**src/rtl/gc_response_decoder.sv**
```systemverilog
// Single-wire controller response decoder: measures low-pulse widths
// on the synchronized poll line and assembles a 64-bit frame.
module gc_response_decoder #(
    parameter int BIT_THRESH = 200,
    parameter int MIN_LOW    = 20,
    parameter int TIMEOUT    = 1000
) (
    input  logic        PCLK,
    input  logic        reset,
    input  logic        read,
    input  logic        poll,
    output logic [63:0] data_out,
    output logic [15:0] buttons,
    output logic [7:0]  stick_x,
    output logic [7:0]  stick_y,
    output logic        valid,
    output logic        error,
    output logic        busy
);

    localparam int CLOG = $clog2(TIMEOUT + 1);
    localparam int CW   = (CLOG > 11) ? CLOG : 11;

    localparam logic [CW-1:0] THRESH_C = CW'(BIT_THRESH);
    localparam logic [CW-1:0] MINLOW_C = CW'(MIN_LOW);
    localparam logic [CW-1:0] TO_C     = CW'(TIMEOUT);

    typedef enum logic [2:0] {
        S_IDLE,
        S_ARMED,
        S_LOW,
        S_HIGH,
        S_STOP_WAIT,
        S_STOP_LOW,
        S_DONE
    } state_t;

    state_t        state_q, state_d;
    logic          sync1_q, sync1_d;
    logic          sync2_q, sync2_d;
    logic          prev_q, prev_d;
    logic [CW-1:0] cnt_q, cnt_d;
    logic [6:0]    bitcnt_q, bitcnt_d;
    logic [63:0]   shift_q, shift_d;
    logic [63:0]   data_q, data_d;
    logic          valid_q, valid_d;
    logic          error_q, error_d;

    logic          fall;
    logic          rise;
    logic          err;
    logic [CW-1:0] cnt_inc;

    always_comb begin
        sync1_d = poll;
        sync2_d = sync1_q;
        prev_d  = sync2_q;
    end

    assign fall    = prev_q & ~sync2_q;
    assign rise    = ~prev_q & sync2_q;
    assign cnt_inc = (cnt_q == TO_C) ? cnt_q : cnt_q + CW'(1);

    always_comb begin
        state_d  = state_q;
        cnt_d    = cnt_inc;
        bitcnt_d = bitcnt_q;
        shift_d  = shift_q;
        data_d   = data_q;
        valid_d  = 1'b0;
        error_d  = 1'b0;
        err      = 1'b0;

        unique case (state_q)
            S_IDLE: begin
                cnt_d    = '0;
                bitcnt_d = '0;
                shift_d  = '0;
                if (read) begin
                    state_d = S_ARMED;
                end
            end
            S_ARMED: begin
                cnt_d = '0;
                if (fall) begin
                    state_d = S_LOW;
                end
            end
            S_LOW: begin
                if (cnt_q == TO_C) begin
                    err = 1'b1;
                end else if (rise) begin
                    if (cnt_q < MINLOW_C) begin
                        err = 1'b1;
                    end else begin
                        shift_d  = {shift_q[62:0], (cnt_q < THRESH_C)};
                        bitcnt_d = bitcnt_q + 7'd1;
                        cnt_d    = '0;
                        state_d  = (bitcnt_q == 7'd63) ? S_STOP_WAIT
                                                        : S_HIGH;
                    end
                end
            end
            S_HIGH: begin
                if (cnt_q == TO_C) begin
                    err = 1'b1;
                end else if (fall) begin
                    cnt_d   = '0;
                    state_d = S_LOW;
                end
            end
            S_STOP_WAIT: begin
                if (cnt_q == TO_C) begin
                    err = 1'b1;
                end else if (fall) begin
                    cnt_d   = '0;
                    state_d = S_STOP_LOW;
                end
            end
            S_STOP_LOW: begin
                if (cnt_q == TO_C) begin
                    err = 1'b1;
                end else if (rise) begin
                    if (cnt_q >= MINLOW_C && cnt_q < THRESH_C) begin
                        data_d  = shift_q;
                        valid_d = 1'b1;
                        cnt_d   = '0;
                        state_d = S_DONE;
                    end else begin
                        err = 1'b1;
                    end
                end
            end
            S_DONE: begin
                cnt_d = '0;
                if (!read) begin
                    state_d = S_IDLE;
                end
            end
            default: begin
                cnt_d   = '0;
                state_d = S_IDLE;
            end
        endcase

        if (err) begin
            error_d  = 1'b1;
            shift_d  = '0;
            bitcnt_d = '0;
            cnt_d    = '0;
            state_d  = S_DONE;
        end

        // Losing the read window is a silent abort, not a frame error
        if (!read && state_q != S_IDLE && state_q != S_DONE) begin
            error_d  = 1'b0;
            valid_d  = 1'b0;
            data_d   = data_q;
            shift_d  = '0;
            bitcnt_d = '0;
            cnt_d    = '0;
            state_d  = S_IDLE;
        end
    end

    always_ff @(posedge PCLK) begin
        if (reset) begin
            state_q  <= S_IDLE;
            sync1_q  <= 1'b1;
            sync2_q  <= 1'b1;
            prev_q   <= 1'b1;
            cnt_q    <= '0;
            bitcnt_q <= '0;
            shift_q  <= '0;
            data_q   <= '0;
            valid_q  <= 1'b0;
            error_q  <= 1'b0;
        end else begin
            state_q  <= state_d;
            sync1_q  <= sync1_d;
            sync2_q  <= sync2_d;
            prev_q   <= prev_d;
            cnt_q    <= cnt_d;
            bitcnt_q <= bitcnt_d;
            shift_q  <= shift_d;
            data_q   <= data_d;
            valid_q  <= valid_d;
            error_q  <= error_d;
        end
    end

    assign data_out = data_q;
    assign buttons  = data_q[63:48];
    assign stick_x  = data_q[47:40];
    assign stick_y  = data_q[39:32];
    assign valid    = valid_q;
    assign error    = error_q;
    assign busy     = (state_q == S_LOW) || (state_q == S_HIGH) ||
                      (state_q == S_STOP_LOW) || (state_q == S_STOP_WAIT);

endmodule

```
**config.mk**
```make
export PLATFORM = ihp-sg13g2
export DESIGN_NAME = gc_response_decoder
export DESIGN_NICKNAME = d
export VERILOG_FILES = /design/src/rtl/gc_response_decoder.sv
export SDC_FILE = /design/constraint.sdc
export NUM_CORES = 1
export LEC_CHECK = 0
export ABC_CLOCK_PERIOD_IN_PS = 3250
export BUFFER_PORTS_ARGS = -buffer_cell sg13g2_buf_4
export CAP_MARGIN = 20
export CORE_AREA = 20 20 216 219
export DETAILED_ROUTE_END_ITERATION = 7
export DIE_AREA = 0 0 236 239
export PLACE_DENSITY = 0.49
export SYNTH_ARGS = -nofsm -noshare
export SYNTH_HDL_FRONTEND = slang
export SYNTH_SLANG_ARGS = --single-unit
```
**constraint.sdc**
```tcl
create_clock -name PCLK -period 3.25 [get_ports PCLK]
set_clock_uncertainty 0.05 [all_clocks]
set_input_delay 0.1625 -clock PCLK [delete_from_list [all_inputs] [get_ports PCLK]]
set_output_delay 0.1625 -clock PCLK [all_outputs]
set_load 0.01 [all_outputs]
```
Yosys cells after proc, flatten, opt, wreduce, memory -nomap -nowiden
Index checks and enable logic that the tools add are counted.
- register bits after elaboration: 154
- output and inout bits: 99
- logic and storage cells: 116
- add/subtract/negate cells: 2
- $lt $le $gt $ge: 3
- equal/unequal tests: 31
- multiplexer cells: 43
- bitwise logic cells: 8
- reductions and logical operators: 18
- operators with widths (cell ; count):
    $mux W64 ; 3
    $pmux W64 S2 ; 1
    $mux W11 ; 9
    $mux W3 ; 14
    $ne A3 B3 Y1 const B ; 12
    $pmux W11 S3 ; 1
    $ne A2 B2 Y1 const B ; 11
    $reduce_and A11 Y1 ; 2
    $mux W7 ; 3
    $pmux W3 S7 ; 1
    $pmux W7 S2 ; 1
    $add A11 B1 Y11 const B ; 1
    $eq A11 B10 Y1 const B ; 1
    $ge A11 B5 Y1 const B ; 1
    $lt A11 B5 Y1 const B ; 1
    $lt A11 B8 Y1 const B ; 1
    $eq A3 B3 Y1 const B ; 3
    $mux W1 ; 9
    $add A7 B1 Y7 const B ; 1
    $eq A7 B6 Y1 const B ; 1
    $eq A3 B2 Y1 const B ; 2
    $not A1 Y1 ; 6
    $reduce_and A5 Y1 ; 1
    $reduce_or A5 Y1 ; 1
    12 further kinds ; 18

Depth between registers and ports, before layout
Gate-level depths: netlist (run 1).
- depth in word-level cells: 8
- depth in mapped cells: 11
- gate-level depth less buffers: 6

Least setup slack after synthesis (run 1)
Ideal clock, no wire load.
- kind: reg-to-reg
- start: reg cnt_q[4]
- end: reg bitcnt_q[4]
- arrival: 1170 ps
- required time: 3065 ps
- path slack: 1895 ps
- stages on the path, launching flop included: 10
- path buffers: 3
- clock period less this slack: 1355 ps
- cell sequence: dfrbpq_1 -> buf_8 -> o21ai_1 -> and2_1 -> buf_4 -> a221oi_1 -> buf_4 -> and3_2 -> nor2_2 -> nor4_2
- word-level cells in the longest chain between the ends: 7
- ends and longest elaborated chain (item ; line ; text):
    start, declared ; 42 ; logic [CW-1:0] cnt_q, cnt_d;
    start signal, assigned ; 183 ; cnt_q <= cnt_d;
    $ge A11 B5 Y1 / $lt A11 B8 Y1 (equally long branches) ; 124 ; if (cnt_q >= MINLOW_C && cnt_q < THRESH_C) begin
    $logic_and A1 B1 Y1 ; 124 ;
    $mux W1 ; 124 ;
    $mux W1 ; 123 ; end else if (rise) begin
    $mux W1 ; 121 ; if (cnt_q == TO_C) begin
    $pmux W1 S3 ; 74 ; unique case (state_q)
    $reduce_or A3 Y1 (no line) ; - ;
    end signal, assigned ; 184 ; bitcnt_q <= bitcnt_d;
    end, declared ; 43 ; logic [6:0] bitcnt_q, bitcnt_d;
Parallel ways exist; a longest one is shown, timed or not.
A chain may end at the register's enable or synchronous reset.

Final worst setup path (run 1)
- start: reg cnt_q[10]
- end: reg shift_q[49]
- word-level cells in the longest chain between the ends: 7
- ends and longest elaborated chain (item ; line ; text):
    $ge A11 B5 Y1 / $lt A11 B8 Y1 (equally long branches) ; 124 ;
    $logic_and A1 B1 Y1 ; 124 ;
    $mux W1 ; 124 ;
    $mux W1 ; 123 ;
    $mux W1 ; 121 ;
    $pmux W1 S3 ; 74 ;
    $reduce_or A3 Y1 (no line) ; - ;
    end signal, assigned ; 185 ; shift_q <= shift_d;
    end, declared ; 44 ; logic [63:0] shift_q, shift_d;
Parallel ways exist; a longest one is shown, timed or not.

==> flow_summary.ini, run 1 <==
[global_route]
metal3_usage_pct = 9.57
grt_usage_pct = 5.68
busiest_layer = Metal2
first_global_vias = 6025
metal4_usage_pct = 0
grt_antenna_before_repair = 0
grt-ovfl-total = 0
grt_pass1_wl_um = 38100
grt_max_degree = 17
metal2_usage_pct = 13.5

[final_layout]
register_area_um2 = 7540
fin_nets = 1042
areaGrowthSynthToFinish_pct = 26.3
final_cell_area_um2 = 16700
fin_cells = 1042
antenna_cells = 0
fill_cells = 2310
drive_gt1_share_pct = 15.7
multi_input_area_um2 = 4440
mostFrequentLayoutCells = dfrbpq_1, tiehi, nand2_1, buf_4, a21oi_1

[floorplanning]
die_y_um = 239
die_w_um = 236
rows = 51
io_pins = 103
die_area_um2 = 56400
initial_utilization_pct = 35.1
n_tap_cell = 0
core_um2 = 37800

[placement]
gp_congestion = 0.500
dp.cells = 985
io_buffers = 102
dp_slack_ns = 1.14
hpwl_um = 18100
placed_cell_area_um2 = 15200

[run_status]
violations = max-fanout violations
status = complete, but fails checks

[timing]
slew_violations = 0
drv_fanout = 1
slew_headroom_pct = 82.9
finalCriticalPeriod_ns = 2.10
hold_violations = 0
timing.final.ws_setup_ns = 1.15
fmax_ghz = 0.476
setup_tns_ns = 0
setup_viol = 0
rsz0062_at_grt = no
worst_pin_slew_ns = 0.428
fin_crit_sh_pct = 64.7
worst_hold_slack_ns = 0.131

[power]
clkPwrFrac_pct = 40.7
power.share.sequential_pct = 50.5
intPower_mw = 4.17
power_frac_comb_pct = 8.8
p_per_area_nw_per_um2 = 308
p_sw_uw = 988
switching_share_pct = 19.1
p_leak_nw = 1400
vdd_ir_drop_max_mv = 9.49

[worst_setup_path]
crit_fanout = 8
critPathKind = register to register
endpoint_kind = register
crit_required_ns = 3.44
crit_arrival_ns = 2.30
startpoint_type = register

[job]
maxCapViolations = 0

[synth]
syn_area_um2 = 13300
synth-seq-cells = 154
ys.flop_type = dfrbpq_1
synthDistinctLibCells = 35
yosysWarnings = 1
synthCells = 748
yosysSeqAreaShare_pct = 56.9
avgSynthCellArea_um2 = 17.7

[clock_network]
clock_latency_ns = 0.37
cts.sinks = 154
path_clk_slew_ns = 0.03
numCtsBuffers = 49
cts_resized = 0
cts-root-buf = buf_8
tritoncts = built
htreeDepth = 5
cts_buffer_depth = 3
cts_setup_buffers = 0

[drt]
dr_total_vias = 5555
dr.pass1.iters = 4
wirelength_um = 23600
drt_iter0_drc = 249
route.detailed.drc = 0
wire_per_inst_um = 22.7
avgViaCountPerCell = 5.33
final_antenna_net_count = 0

[min_path]
hp-class = input pin to register
power by group through the flow:
stage / Sequential [mW] / Combinational [mW] / Clock (mW)
2_1_floorplan: 2.61 / 0.584 / 0
3_3_place_gp: 2.63 / 0.462 / 0
3_5_place_dp: 2.63 / 0.454 / 0
4_1_cts: 2.61 / 0.457 / 2.14
5_1_grt: 2.61 / 0.515 / 2.23
6_report: 2.61 / 0.452 / 2.10
registers in the layout, indices dropped and copies added (netlist names):
name	count
data_out	64
shift_q	64
cnt_q	11
bitcnt_q	7
state_q	3
error	1
prev_d	1
prev_q	1
sync1_q	1
valid	1
cells by family after synthesis:
logic type	Yosys count	share of synthesized area, %
compound gates	173	13.1
buf+inv	100	9.58
simple gates	307	19.0
mux	1	0.137
xor+xnor	12	1.31
flops	154	56.9
other cells	1	0.0547
cells in the mapped netlist (3+ instances only):
master      n  area, um^2
nand2_1   150        1090
xnor2_1     5        72.6
nor3_1      8        72.6
and2_1      7        63.5
xor2_1      7         102
and4_1      6        87.1
buf_2       6        54.4
o21ai_1    11        99.8
nand2b_1    9        81.6
nor2_1     84         610
buf_1      46         334
nand3b_1    5        63.5
a21o_1      4        50.8
nor2b_1     5        45.4
inv_1      10        54.4
dfrbpq_1  154        7540
a21oi_1    86         780
or3_1       4        50.8
a221oi_1    5        72.6
nand3_1     5        45.4
buf_16      6         272
nor4_2      3        65.3
buf_4      22         319
buf_8      10         236
or2_1       5        45.4
nand4_1     5        54.4
nor4_1      3        32.7
a22oi_1    67         727
layout make-up:
type / count / share of cell area [%]
timing repair buffer: 176 / 12.2
tie: 154 / 6.68
multi-input combinational: 493 / 26.5
clock buffer: 49 / 8.98
inverter: 10 / 0.325
clock inverter: 6 / 0.195
sequential: 154 / 45.1
final timing paths:
check                                          start                       end  slack, ns  cells after the start
worst max-delay path            cnt_q[10]$_SDFF_PP0_  shift_q[49]$_SDFFE_PP0P_       1.15                     10
worst max register to register  cnt_q[10]$_SDFF_PP0_  shift_q[49]$_SDFFE_PP0P_       1.15                     10
worst min-delay path                            read   state_q[2]$_SDFFE_PP0P_       0.13                      3
worst min register to register    sync1_q$_SDFF_PP1_         prev_d$_SDFF_PP1_       0.23                      1
worst max-delay path, cell delays in order, from the launching register on:
cell      delay, ns
dfrbpq_1       0.22
or2_1          0.14
nor4_2         0.18
a221oi_1       0.14
buf_1          0.16
o21ai_1        0.33
buf_1          0.24
buf_2          0.15
buf_1          0.17
a22oi_1        0.11
nor2_1         0.06
routing by layer:
layer	wire length (um)	share of wire, %	vias to the layer above
Metal1	-	-	3070
Metal2	12400	52	2455
Metal3	11100	47	30
Metal4	195	0.83	0
Metal5	0	0	-
stage by stage:
step | total power, mW | util [%]
finish | 5.16 | 44.3
global route | 5.35 | 44.3
CTS | 5.21 | 44.3
detailed placement | 3.08 | 40.2
global placement | 3.09 | 40.2
floorplan | 3.20 | -
what timing repair did:
action / in CTS / in global routing
hold buffers: 2 / 0
endpoints found under the hold margin: 3 / 0
setup endpoints to repair: 0 / 0
(Power assumes the default switching activity.)
==> run 2: changes to the inputs <==
--- a/config.mk
+++ b/config.mk
@@ -5,12 +5,13 @@
 export SDC_FILE = /design/constraint.sdc
 export NUM_CORES = 1
 export LEC_CHECK = 0
-export ABC_CLOCK_PERIOD_IN_PS = 3250
+export ABC_AREA = 1
+export ABC_CLOCK_PERIOD_IN_PS = 2200
 export BUFFER_PORTS_ARGS = -buffer_cell sg13g2_buf_4
 export CAP_MARGIN = 20
-export CORE_AREA = 20 20 216 219
+export CORE_AREA = 20 20 218 221
 export DETAILED_ROUTE_END_ITERATION = 7
-export DIE_AREA = 0 0 236 239
+export DIE_AREA = 0 0 238 241
 export PLACE_DENSITY = 0.49
 export SYNTH_ARGS = -nofsm -noshare
 export SYNTH_HDL_FRONTEND = slang
==> constraint.sdc (replaced) <==
create_clock -name PCLK -period 2.2 [get_ports PCLK]
set_clock_uncertainty 0.05 [all_clocks]
set_input_delay 0.11 -clock PCLK [delete_from_list [all_inputs] [get_ports PCLK]]
set_output_delay 0.11 -clock PCLK [all_outputs]
set_load 0.01 [all_outputs]
==> flow_summary.ini, run 2 <==
[final_layout]
finish.utilization_pct = 44.7
mostFrequentLayoutCells = dfrbpq_1, tiehi, a21oi_1, nand2_1, buf_4
drive_gt1_share_pct = 16.2
antenna_cells = 0
areaGrowthSynthToFinish_pct = 28.2
fin_nets = 1142
fill_cells = 2379

[synth]
yosysMostFrequentCell = dfrbpq_1
ys.flop_type = dfrbpq_1
synthDistinctLibCells = 29
synthCells = 832
syn_area_um2 = 13500
yosys-top-cells-area = dfrbpq_1, a21oi_1, nand2_1, nand4_1, o21ai_1
synth-seq-cells = 154
synth_top_area_share_pct = 55.7
synth_top_area_cell = dfrbpq_1
yosysWarnings = 1
avgSynthCellArea_um2 = 16.3
synth_commonest_cells = dfrbpq_1, a21oi_1, nand2_1
yosysSeqAreaShare_pct = 55.7

[global_route]
grt-ovfl-total = 0
first_global_vias = 6465
grt_usage_pct = 5.97
grt_max_degree = 17
grt_antenna_before_repair = 0
grt_pass1_wl_um = 40800

[worst_setup_path]
endpoint_kind = register
cp_cell_sequence = inv_2 > nor2_1 > nand2_1 > nor3_1 > nand2_1 > buf_1 > buf_1 > buf_1 > o21ai_1 > a21oi_1
crit_arrival_ns = 1.94
crit_fanout = 8
startpoint_type = register
critPathMostFrequentCell = buf_1
slowest_delay_ns = 0.24
critPathKind = register to register
reg2regPathDepth = 10
cp_slowest_cell = dfrbpq_1
path_buf_inv = 4
cp.depth = 10
crit_required_ns = 2.40
path_delay_family = simple AND/OR/NAND/NOR gates

[clock_network]
htreeDepth = 5
cts-root-buf = buf_8
cts_resized = 0
cts.sinks = 154
cts_buffer_depth = 3
numCtsBuffers = 49
path_clk_slew_ns = 0.03
clock_latency_ns = 0.38
tritoncts = built

[drt]
drt_iter0_drc = 214
metal3_length_um = 12000
avgViaCountPerCell = 5.25
wl_metal4_um = 198
dr_total_vias = 5997
wirelength_um = 24900
dr.pass1.iters = 4
metal2_length_um = 12700
route.detailed.drc = 0
final_antenna_net_count = 0
wire_per_inst_um = 21.8

[floorplanning]
core_um2 = 38900
n_tap_cell = 0
die_y_um = 241
die_w_um = 238
io_pins = 103
initial_utilization_pct = 34.8
die_area_um2 = 57400
rows = 52

[power]
clkPwrFrac_pct = 38.2
vdd_ir_drop_max_mv = 14.1
power.share.sequential_pct = 47.1
p_per_area_nw_per_um2 = 470
intPower_mw = 6.30
p_leak_nw = 1440
p_sw_mw = 1.87
switching_share_pct = 22.9
power_frac_comb_pct = 14.7

[timing]
timing.final.ws_setup_ns = 0.461
setup_tns_ns = 0
slew_headroom_pct = 87.6
fmax_ghz = 0.575
rsz0062_at_grt = no
drv_fanout = 1
hold_violations = 0
setup_viol = 0
finalCriticalPeriod_ns = 1.74
worst_pin_slew_ns = 0.311
fin_crit_sh_pct = 79.1
worst_hold_slack_ns = 0.144
slew_violations = 0

[min_path]
hp-class = input pin to register
hold_depth = 8

[job]
maxCapViolations = 0

[placement]
hpwl_um = 18700
dp_slack_ns = 0.414
io_buffers = 102
gp_congestion = 0.549

[run_status]
violations = max-fanout violations
status = complete, but fails checks
run 2: routing by layer:
metal	vias up	share of wire [%]	GRT usage, %
Metal1	3333	-	-
Metal2	2629	51	13.7
Metal3	35	48	10.5
Metal4	0	0.79	0
Metal5	-	0	0
run 2: layout make-up:
class	count	area, um^2	area share (%)
repair buffers	193	2170	12.5
multi-input cells	494	4460	25.7
inverters	92	539	3.10
clock buffers	49	1500	8.66
flip-flops and latches	154	7540	43.4
tie cells	154	1120	6.43
clock inverters	6	32.7	0.188
run 2: what timing repair did:
action / in CTS / in global routing
hold endpoints to repair: 2 / 0
hold buffers: 2 / 0
setup buffers: 0 / 0
run 2: cells by family after synthesis:
| group | count (synthesis) | share of synthesized area, % |
|---|---|---|
| other cells | 1 | 0.0536 |
| xor+xnor | 6 | 0.643 |
| buf+inv | 183 | 11.3 |
| flops | 154 | 55.7 |
| compound gates | 216 | 14.9 |
| simple gates | 272 | 17.4 |
run 2: power groups by stage:
stage	clock network, mW	registers [mW]	logic, mW
after detailed placement	0	3.88	1.22
after floorplan	0	3.88	0.991
after CTS	3.18	3.85	1.22
after global placement	0	3.88	1.21
final	3.12	3.85	1.20
after global routing	3.32	3.85	1.37
run 2: path summary, 6_finish.rpt:
kind | start | slack, ns | end
max | state_q[2]$_SDFFE_PP0P_ | 0.46 | data_out[32]$_SDFFE_PP0P_
min | read | 0.14 | state_q[0]$_SDFFE_PP0P_
max reg2reg | state_q[2]$_SDFFE_PP0P_ | 0.46 | data_out[32]$_SDFFE_PP0P_
min reg2reg | sync1_q$_SDFF_PP1_ | 0.23 | prev_d$_SDFF_PP1_
run 2: worst register-to-register path, stage by stage (launching register included):
cell,delay [ns]
dfrbpq_1,0.24
inv_2,0.07
nor2_1,0.08
nand2_1,0.18
nor3_1,0.17
nand2_1,0.22
buf_1,0.18
buf_1,0.11
buf_1,0.14
o21ai_1,0.13
a21oi_1,0.05
run 2: through the flow:
stage	instances	total power, mW	instance area (um^2)
after floorplan	985	4.87	14700
after global placement	1085	5.10	15800
after detailed placement	1085	5.10	15800
after CTS	1142	8.25	17400
after global routing	1142	8.55	17400
final	1142	8.17	17400
==> run 3: changes to the inputs <==
--- a/config.mk
+++ b/config.mk
@@ -6,7 +6,7 @@
 export NUM_CORES = 1
 export LEC_CHECK = 0
 export ABC_AREA = 1
-export ABC_CLOCK_PERIOD_IN_PS = 2200
+export ABC_CLOCK_PERIOD_IN_PS = 1690
 export BUFFER_PORTS_ARGS = -buffer_cell sg13g2_buf_4
 export CAP_MARGIN = 20
 export CORE_AREA = 20 20 218 221
==> constraint.sdc (replaced) <==
create_clock -name PCLK -period 1.69 [get_ports PCLK]
set_clock_uncertainty 0.05 [all_clocks]
set_input_delay 0.0845 -clock PCLK [delete_from_list [all_inputs] [get_ports PCLK]]
set_output_delay 0.0845 -clock PCLK [all_outputs]
set_load 0.01 [all_outputs]
==> flow_summary.ini, run 3 (synthesis gave the netlist of run 2 again) <==
[global_route]
grt_antenna_before_repair = 0
busiest_layer = Metal2
metal2_usage_pct = 13.9
grt_max_degree = 17
grt-ovfl-total = 0
metal4_usage_pct = 0.0229
grt_usage_pct = 6.01
grt_pass1_wl_um = 41100
metal3_usage_pct = 10.5
first_global_vias = 6515

[final_layout]
mostFrequentLayoutCells = dfrbpq_1, tiehi, a21oi_1, nand2_1, buf_4
fin_nets = 1159
areaGrowthSynthToFinish_pct = 29.9
finish.utilization_pct = 45.3
antenna_cells = 0
final_cell_area_um2 = 17600
drive_gt1_share_pct = 17.5

[timing]
setup_tns_ns = 0
hold_violations = 0
fmax_ghz = 0.659
slew_violations = 0
finalCriticalPeriod_ns = 1.52
timing.final.ws_setup_ns = 0.173
slew_headroom_pct = 87.8
fin_crit_sh_pct = 89.8
worst_pin_slew_ns = 0.306
rsz0062_at_grt = no
setup_viol = 0
drv_fanout = 1

[floorplanning]
io_pins = 103
die_y_um = 241
die_w_um = 238
rows = 52
initial_utilization_pct = 34.8
core_um2 = 38900
die_area_um2 = 57400
n_tap_cell = 0

[clock_network]
numCtsBuffers = 49
tritoncts = built
cts_resized = 0
cts-root-buf = buf_8
htreeDepth = 5
cts_buffer_depth = 3
clock_latency_ns = 0.37
cts.sinks = 154
path_clk_slew_ns = 0.03

[power]
p_leak_nw = 1420
vdd_ir_drop_max_mv = 17.2
p_per_area_nw_per_um2 = 613

[drt]
route.detailed.drc = 0
final_antenna_net_count = 0
dr.pass1.iters = 4
wirelength_um = 25100
drt_iter0_drc = 260
avgViaCountPerCell = 5.25
wire_per_inst_um = 21.6
dr_total_vias = 6079

[placement]
hpwl_um = 19100
io_buffers = 102
placed_cell_area_um2 = 16000
gp_congestion = 0.551
dp_slack_ns = 0.0975

[run_status]
status = complete, but fails checks
violations = max-fanout violations

[worst_setup_path]
critPathKind = register to register
crit_arrival_ns = 1.70
crit_fanout = 7
endpoint_kind = register
cp_slowest_cell = dfrbpq_1
startpoint_type = register
slowest_delay_ns = 0.22
cp_cell_sequence = inv_2 > nor2_1 > nand3_1 > nor3_2 > nor2_2 > nor2_1 > nor2_2 > inv_8 > buf_8 > buf_1 > nand2_1 > a21oi_1
crit_required_ns = 1.87

[job]
maxCapViolations = 0

[min_path]
hp-class = input pin to register
## run 3: cell count changes in the layout (fill, tap and decap cells not counted), sizes merged
cell  delta
buf     +17
## run 3: metrics by stage
stage	total power, mW	hold slack [ns]	std cells
global placement	6.77	0.169	1098
floorplan	6.34	0.0904	985
detailed placement	6.75	0.173	1098
CTS	10.9	0.0945	1155
finish	10.8	0.114	1159
global route	11.2	0.139	1159
## run 3: layout make-up
type / instances / area [um^2]
Timing Repair Buffer: 210 / 2400
Clock buffer: 49 / 1500
Clock inverter: 6 / 32.7
Fill cell: 2386 / 21300
Inverter: 92 / 539
Multi-Input combinational cell: 494 / 4460
Sequential cell: 154 / 7540
Tie cell: 154 / 1120
## run 3: worst paths after layout
check | depth (start not counted) | end | startpoint | slack [ns]
setup / recovery | 12 | shift_q[30]$_SDFFE_PP0P_ | cnt_q[3]$_SDFF_PP0_ | 0.17
hold / removal | 8 | state_q[0]$_SDFFE_PP0P_ | read | 0.11
setup reg to reg | 12 | shift_q[30]$_SDFFE_PP0P_ | cnt_q[3]$_SDFF_PP0_ | 0.17
hold reg to reg | 1 | prev_d$_SDFF_PP1_ | sync1_q$_SDFF_PP1_ | 0.22
## run 3: where the power goes
group,switching (mW),total (mW),internal [mW]
combinational,1.19,1.70,0.510
sequential,0.0289,5.01,4.98
clock,1.25,4.06,2.82
## run 3: routing by layer
metal   vias up  routed length, um  part of all wire, %
Metal3       36              12000                   48
Metal5        -                  0                    0
Metal1     3358                  -                    -
Metal2     2685              12800                   51
Metal4        0                230                 0.92
## run 3: what timing repair did
item	in CTS	in global routing
setup buffers	0	4
setup endpoints to repair	0	22
endpoints found under the hold margin	2	0
hold buffers	2	0
## run 3: worst max-delay path, delay by kind of cell, from the launching register on
family          cells  cell delay [ns]
simple gates        7             0.69
buf+inv             4             0.34
flops               1             0.22
compound gates      1             0.09
